[config.mk]
export PLATFORM = ihp-sg13g2
export DESIGN_NAME = dmem_arbiter
export DESIGN_NICKNAME = d
export VERILOG_FILES = /design/src/rtl/dmem_arb_pkg.sv /design/src/rtl/dmem_arb_starve_ctr.sv /design/src/rtl/dmem_arbiter.sv
export SDC_FILE = /design/constraint.sdc
export NUM_CORES = 1
export LEC_CHECK = 0
export ABC_AREA = 1
export BUFFER_PORTS_ARGS = -buffer_cell sg13g2_buf_1
export CORE_AREA = 17 17 143 146
export CTS_CLUSTER_DIAMETER = 100
export DETAILED_ROUTE_END_ITERATION = 10
export DIE_AREA = 0 0 160 163
export GPL_TIMING_DRIVEN = 0
export MAX_ROUTING_LAYER = Metal4
export PLACE_DENSITY_LB_ADDON = 0.2
export REMOVE_ABC_BUFFERS = 1
export SYNTH_ARGS = -nofsm -noshare
export SYNTH_HDL_FRONTEND = slang
export SYNTH_HIERARCHICAL = 1
export SYNTH_SLANG_ARGS = --single-unit
[constraint.sdc]
create_clock -name clk -period 3.3 [get_ports clk]
set_input_delay 0.33 -clock clk [delete_from_list [all_inputs] [get_ports clk]]
set_output_delay 0.33 -clock clk [all_outputs]
set_load 0.01 [all_outputs]
[src/rtl/dmem_arb_pkg.sv]
// Shared definitions for the data-memory arbiter: FSM state encodings,
// port identifiers and the default starvation limit.
package dmem_arb_pkg;

  typedef enum logic [1:0] {
    ST_IDLE    = 2'd0,
    ST_A       = 2'd1,
    ST_B       = 2'd2,
    ST_FORCE_B = 2'd3
  } arb_state_t;

  typedef enum logic {
    PORT_A = 1'b0,
    PORT_B = 1'b1
  } port_id_t;

  localparam int STARVE_LIMIT_DEFAULT = 4;
  // Wide enough for the largest supported limit (15).
  localparam int STARVE_CNT_W = 4;

endpackage

[src/rtl/dmem_arb_starve_ctr.sv]
// Saturating count of consecutive cycles in which port B requested but was
// not granted. limit_hit flags that the count reaches LIMIT at the coming
// edge, so the forced B grant lands in the very next cycle.
import dmem_arb_pkg::*;

module dmem_arb_starve_ctr #(
  parameter int LIMIT = STARVE_LIMIT_DEFAULT
) (
  input  logic clk,
  input  logic reset,
  input  logic inc,
  input  logic clr,
  output logic limit_hit
);

  localparam logic [STARVE_CNT_W-1:0] LIMIT_CNT = STARVE_CNT_W'(LIMIT);

  logic [STARVE_CNT_W-1:0] count;

  assign limit_hit = inc && (count >= LIMIT_CNT - 1'b1);

  // Count ungranted B-request cycles, clear on a B grant or an idle B.
  always_ff @(posedge clk or posedge reset) begin
    if (reset) begin
      count <= '0;
    end else if (clr) begin
      count <= '0;
    end else if (inc && (count != LIMIT_CNT)) begin
      count <= count + 1'b1;
    end
  end

endmodule

[src/rtl/dmem_arbiter.sv]
// Two-port arbiter in front of the single-port data memory. Port A (MEM
// stage) has fixed priority over port B (loader/debug). Read data is
// registered and returned to the winning port one cycle after its grant.
// Build option: define DMEM_ARB_STARVE_EN to add the starvation guard that
// forces a B grant after STARVE_LIMIT consecutive ungranted B-request cycles.
import dmem_arb_pkg::*;

module dmem_arbiter #(
  parameter int ADDR_W       = 32,
  parameter int DATA_W       = 32,
  parameter int STARVE_LIMIT = STARVE_LIMIT_DEFAULT
) (
  input  logic              clk,
  input  logic              reset,
  input  logic              a_req,
  input  logic              a_write,
  input  logic [ADDR_W-1:0] a_addr,
  input  logic [DATA_W-1:0] a_wdata,
  input  logic              b_req,
  input  logic              b_write,
  input  logic [ADDR_W-1:0] b_addr,
  input  logic [DATA_W-1:0] b_wdata,
  output logic              a_gnt,
  output logic              b_gnt,
  output logic [DATA_W-1:0] a_rdata,
  output logic [DATA_W-1:0] b_rdata,
  output logic              a_rvalid,
  output logic              b_rvalid,
  output logic              mem_write,
  output logic [ADDR_W-1:0] mem_address,
  output logic [DATA_W-1:0] mem_write_data,
  input  logic [DATA_W-1:0] mem_read_data
);

  arb_state_t state;
  logic       force_b;
  logic       limit_hit;
  logic       gnt_any;
  port_id_t   gnt_port;

`ifdef DMEM_ARB_STARVE_EN
  assign force_b = (state == ST_FORCE_B);

  dmem_arb_starve_ctr #(
    .LIMIT (STARVE_LIMIT)
  ) u_starve_ctr (
    .clk       (clk),
    .reset     (reset),
    .inc       (b_req & ~b_gnt),
    .clr       (b_gnt | ~b_req),
    .limit_hit (limit_hit)
  );
`else
  // Pure fixed priority: the forced state is never entered.
  assign force_b   = 1'b0;
  assign limit_hit = 1'b0;

  logic unused_cfg;
  assign unused_cfg = ^STARVE_LIMIT;
`endif

  // Grant decision: A wins unless this is the forced B cycle; nothing is
  // granted while reset is held.
  always_comb begin
    // NOTE: every output gets a default first so no path leaves it unassigned
    // (which would infer a latch).
    a_gnt = 1'b0;
    b_gnt = 1'b0;
    if (!reset) begin
      if (force_b) begin
        b_gnt = b_req;
      end else begin
        a_gnt = a_req;
        b_gnt = b_req & ~a_req;
      end
    end
  end

  assign gnt_any  = a_gnt | b_gnt;
  assign gnt_port = a_gnt ? PORT_A : PORT_B;

  // Memory mux: the granted port drives the memory, otherwise all zeros.
  always_comb begin
    mem_write      = 1'b0;
    mem_address    = '0;
    mem_write_data = '0;
    if (gnt_any) begin
      case (gnt_port)
        PORT_A: begin
          mem_write      = a_write;
          mem_address    = a_addr;
          mem_write_data = a_wdata;
        end
        default: begin
          mem_write      = b_write;
          mem_address    = b_addr;
          mem_write_data = b_wdata;
        end
      endcase
    end
  end

  // FSM state update and registered read-data return.
  always_ff @(posedge clk or posedge reset) begin
    if (reset) begin
      state    <= ST_IDLE;
      a_rvalid <= 1'b0;
      b_rvalid <= 1'b0;
      a_rdata  <= '0;
      b_rdata  <= '0;
    end else begin
      // NOTE: non-blocking assignments so every register samples the values
      // from before this edge, independent of statement order.
      if (limit_hit) begin
        state <= ST_FORCE_B;
      end else if (a_gnt) begin
        state <= ST_A;
      end else if (b_gnt) begin
        state <= ST_B;
      end else begin
        state <= ST_IDLE;
      end

      a_rvalid <= a_gnt & ~a_write;
      b_rvalid <= b_gnt & ~b_write;
      if (a_gnt && !a_write) begin
        a_rdata <= mem_read_data;
      end
      if (b_gnt && !b_write) begin
        b_rdata <= mem_read_data;
      end
    end
  end

endmodule

==> flow_summary_export.csv <==
group,metric,value,unit
outcome,status,"finished, violations left",
outcome,violations,"fanout limit",
floorplanning,die-area,26100,µm²
route,dr.first_iter.drc_count,178,
power_and_ir_drop,p_per_area,241,nW/µm²
clock_tree,postCtsHoldBufs,0,
worst_setup_path,end_kind,"primary output",
worst_setup_path,worstSetupPathType,"input port to primary output",
floorplanning,taps,0,
power_and_ir_drop,ir_drop,0.00833,V
route,dr.pass1.iters,4,
timing,period_needed,2110,ps
timing,finalSetupTns,0,ps
grt,use_metal2,0.261,
placement,placedInstanceArea,9020,µm²
worst_setup_path,cp_slowest_cell,"buf_1",
timing,slew_viol_final,0,
job,drv_cap,0,
clock_tree,cts_sinks,66,
floorplanning,initial_utilization,0.436,
route,antenna_left,0,
worst_setup_path,cp_cell_sequence,"buf_1, inv_2, buf_1, buf_1, nand2_2, inv_2, buf_1, buf_1, buf_1, buf_1, a21oi_1, a21oi_1, buf_1",
finish,final_cell_mix,"buf_1, a21oi_1, inv_1",
timing,finalHoldViolCount,0,
synthesis,synth_area,6810,µm²
placement,place.gp.congestion,0.920,
clock_tree,clock-root-buffer,"buf_4",
grt,antenna_found_initial,0,
synthesis,ys_warn_count,3,
timing,finalSetupViolCount,0,
timing,drv_fanout,1,
clock_tree,clk_path_buf_depth,2,
clock_tree,path_clk_slew,30,ps
synthesis,ys_ff_latch,66,
grt,grt_pass1_vias,4699,
floorplanning,die_x,160,µm
synthesis,yosysUniqueCellTypes,15,
synthesis,yosys.area.top_type,"dfrbpq_1",
worst_setup_path,cpMostUsedCell,"buf_1",
worst_setup_path,cpPeakStageDelay,180,ps
grt,top_usage_layer,"Metal2",
placement,place_hpwl,19100,µm
timing,timing.fmax,0.473,GHz
synthesis,yosysSeqAreaShare,0.475,
timing,fin_crit_sh,0.641,
timing,relSlewSlack,0.905,
worst_setup_path,worstSetupStartpointType,"input port",
finish,nNetsFinal,1021,
timing,rsz0062_at_grt,"no",
timing,tightest_slew,239,ps
synthesis,avgSynthCellArea,13.6,µm²
route,via_per_inst,5.10,
finish,antennaDiodeCount,0,
finish,syn2layout_area_growth,39.3,%
grt,use_metal3,0.200,
synthesis,synthCells,501,
synthesis,netlist_top_cells_area,"dfrbpq_1, a21oi_1, nand2_1",
worst_setup_path,required,2970,ps
floorplanning,fp.dieH,163,µm
finish,seq_area,3230,µm²
grt,grt_max_degree,17,
clock_tree,post-cts-setup-buffer-count,0,
finish,multiInputGateArea,2510,µm²
route,vias,4419,
timing,finClkSkew,0,ps
floorplanning,fp.coreArea,15600,µm²
clock_tree,cts_resized,0,
grt,use_metal4,0.00514,
clock_tree,clk_latency,330,ps
route,wl_per_cell,25.5,µm
placement,io_buffers,298,
floorplanning,io-pin-count,299,
power_and_ir_drop,leakagePower,425,nW
finish,mostFrequentLayoutCell,"buf_1",
synthesis,synth.top_cell.area_share,0.475,
finish,fill_cells,907,
worst_setup_path,path_max_fanout,8,
worst_setup_path,crit_buf_inv,10,
worst_setup_path,crit_arrival,1780,ps
floorplanning,std_cell_rows,33,
finish,stdcell_area,9490,µm²
clock_tree,cts_buffers,17,
finish,drive_gt1_frac,0.0277,
route,drc,0,
grt,grt-ovfl-total,0,
worst_setup_path,path_delay_family,"buffers and inverters",
clock_tree,cts_tree,"done",
clock_tree,htreeDepth,4,
worst_hold_path,hp-class,"input port to flip-flop",
grt,grt_usage,0.160,
route,totalWireLength,22100,µm
grt,grt_pass1_wl,33400,µm
-- cell usage after synthesis --
cell,n
a21oi_1,129
buf_1,2
buf_2,22
buf_4,5
buf_8,9
dfrbpq_1,66
inv_1,99
inv_2,2
inv_4,1
nand2_1,97
nand2_2,1
nand3_1,33
nor2_2,2
nor3_2,1
o21ai_1,32
-- cell type report --
cell class                      instances  share of cell area
Clock buffer                           17              0.0413
Clock inverter                         14             0.00803
Inverter                              102              0.0595
Sequential cell                        66               0.341
Multi-Input combinational cell        295               0.265
Timing Repair Buffer                  373               0.285
-- logic make-up (layout without fill, tap and decap cells) --
family,after synthesis,in the layout,synth area share
AO/OA/AOI/OAI,161,161,0.214
buffers and inverters,140,506,0.156
flip-flops,66,66,0.475
AND/OR/NAND/NOR,134,134,0.155
-- stage by stage --
stage / setup slack [ps] / instances / hold WS, ps / utilization / power [W]
2_1_floorplan: 1090 / 463 / 292 / - / 0.00147
3_3_place_gp: 123 / 761 / 274 / 0.542 / 0.00167
3_5_place_dp: 1180 / 836 / 278 / 0.577 / 0.00169
4_1_cts: 1170 / 867 / 157 / 0.607 / 0.00231
5_1_grt: 1020 / 867 / 150 / 0.607 / 0.00239
6_report: 1190 / 867 / 172 / 0.607 / 0.00229
-- tightest hold or removal path, cell delays in order --
cell	delay (ps)
buf_1	60
nand2_1	40
o21ai_1	40
-- state kept, by name, summed over array words and instances, names as in the netlist --
signal and cells:
a_rvalid 1, a_rdata 32, b_rvalid 1, b_rdata 32
-- power by group --
| part | internal (W) | switching (W) | total, W |
|---|---|---|---|
| sequential | 0.00125 | 0.0000406 | 0.00129 |
| combinational | 0.000155 | 0.000235 | 0.000389 |
| clock | 0.000377 | 0.000229 | 0.000606 |
-- worst paths after layout --
kind | from | slack, ps | cells past startpoint | end
max in group asynchronous | reset | 2420 | 5 | a_rdata[29]
min in group asynchronous | reset | 490 | 4 | b_rdata[9]
hold / removal | mem_read_data[14] | 170 | 3 | a_rdata[14]
setup reg to reg | a_rdata[21] | 2830 | 2 | a_rdata[21]
setup / recovery | reset | 1190 | 13 | mem_write_data[21]
hold reg to reg | b_rdata[30] | 290 | 2 | b_rdata[30]
-- metal layers --
layer	share of wire	routed length (µm)	vias up
Metal2	0.48	10700	1993
Metal4	0.020	437	0
Metal3	0.50	11000	74
Metal1	-	-	2352
Metal5	0	0	-
No activity file was read; power rests on OpenSTA's default activity.
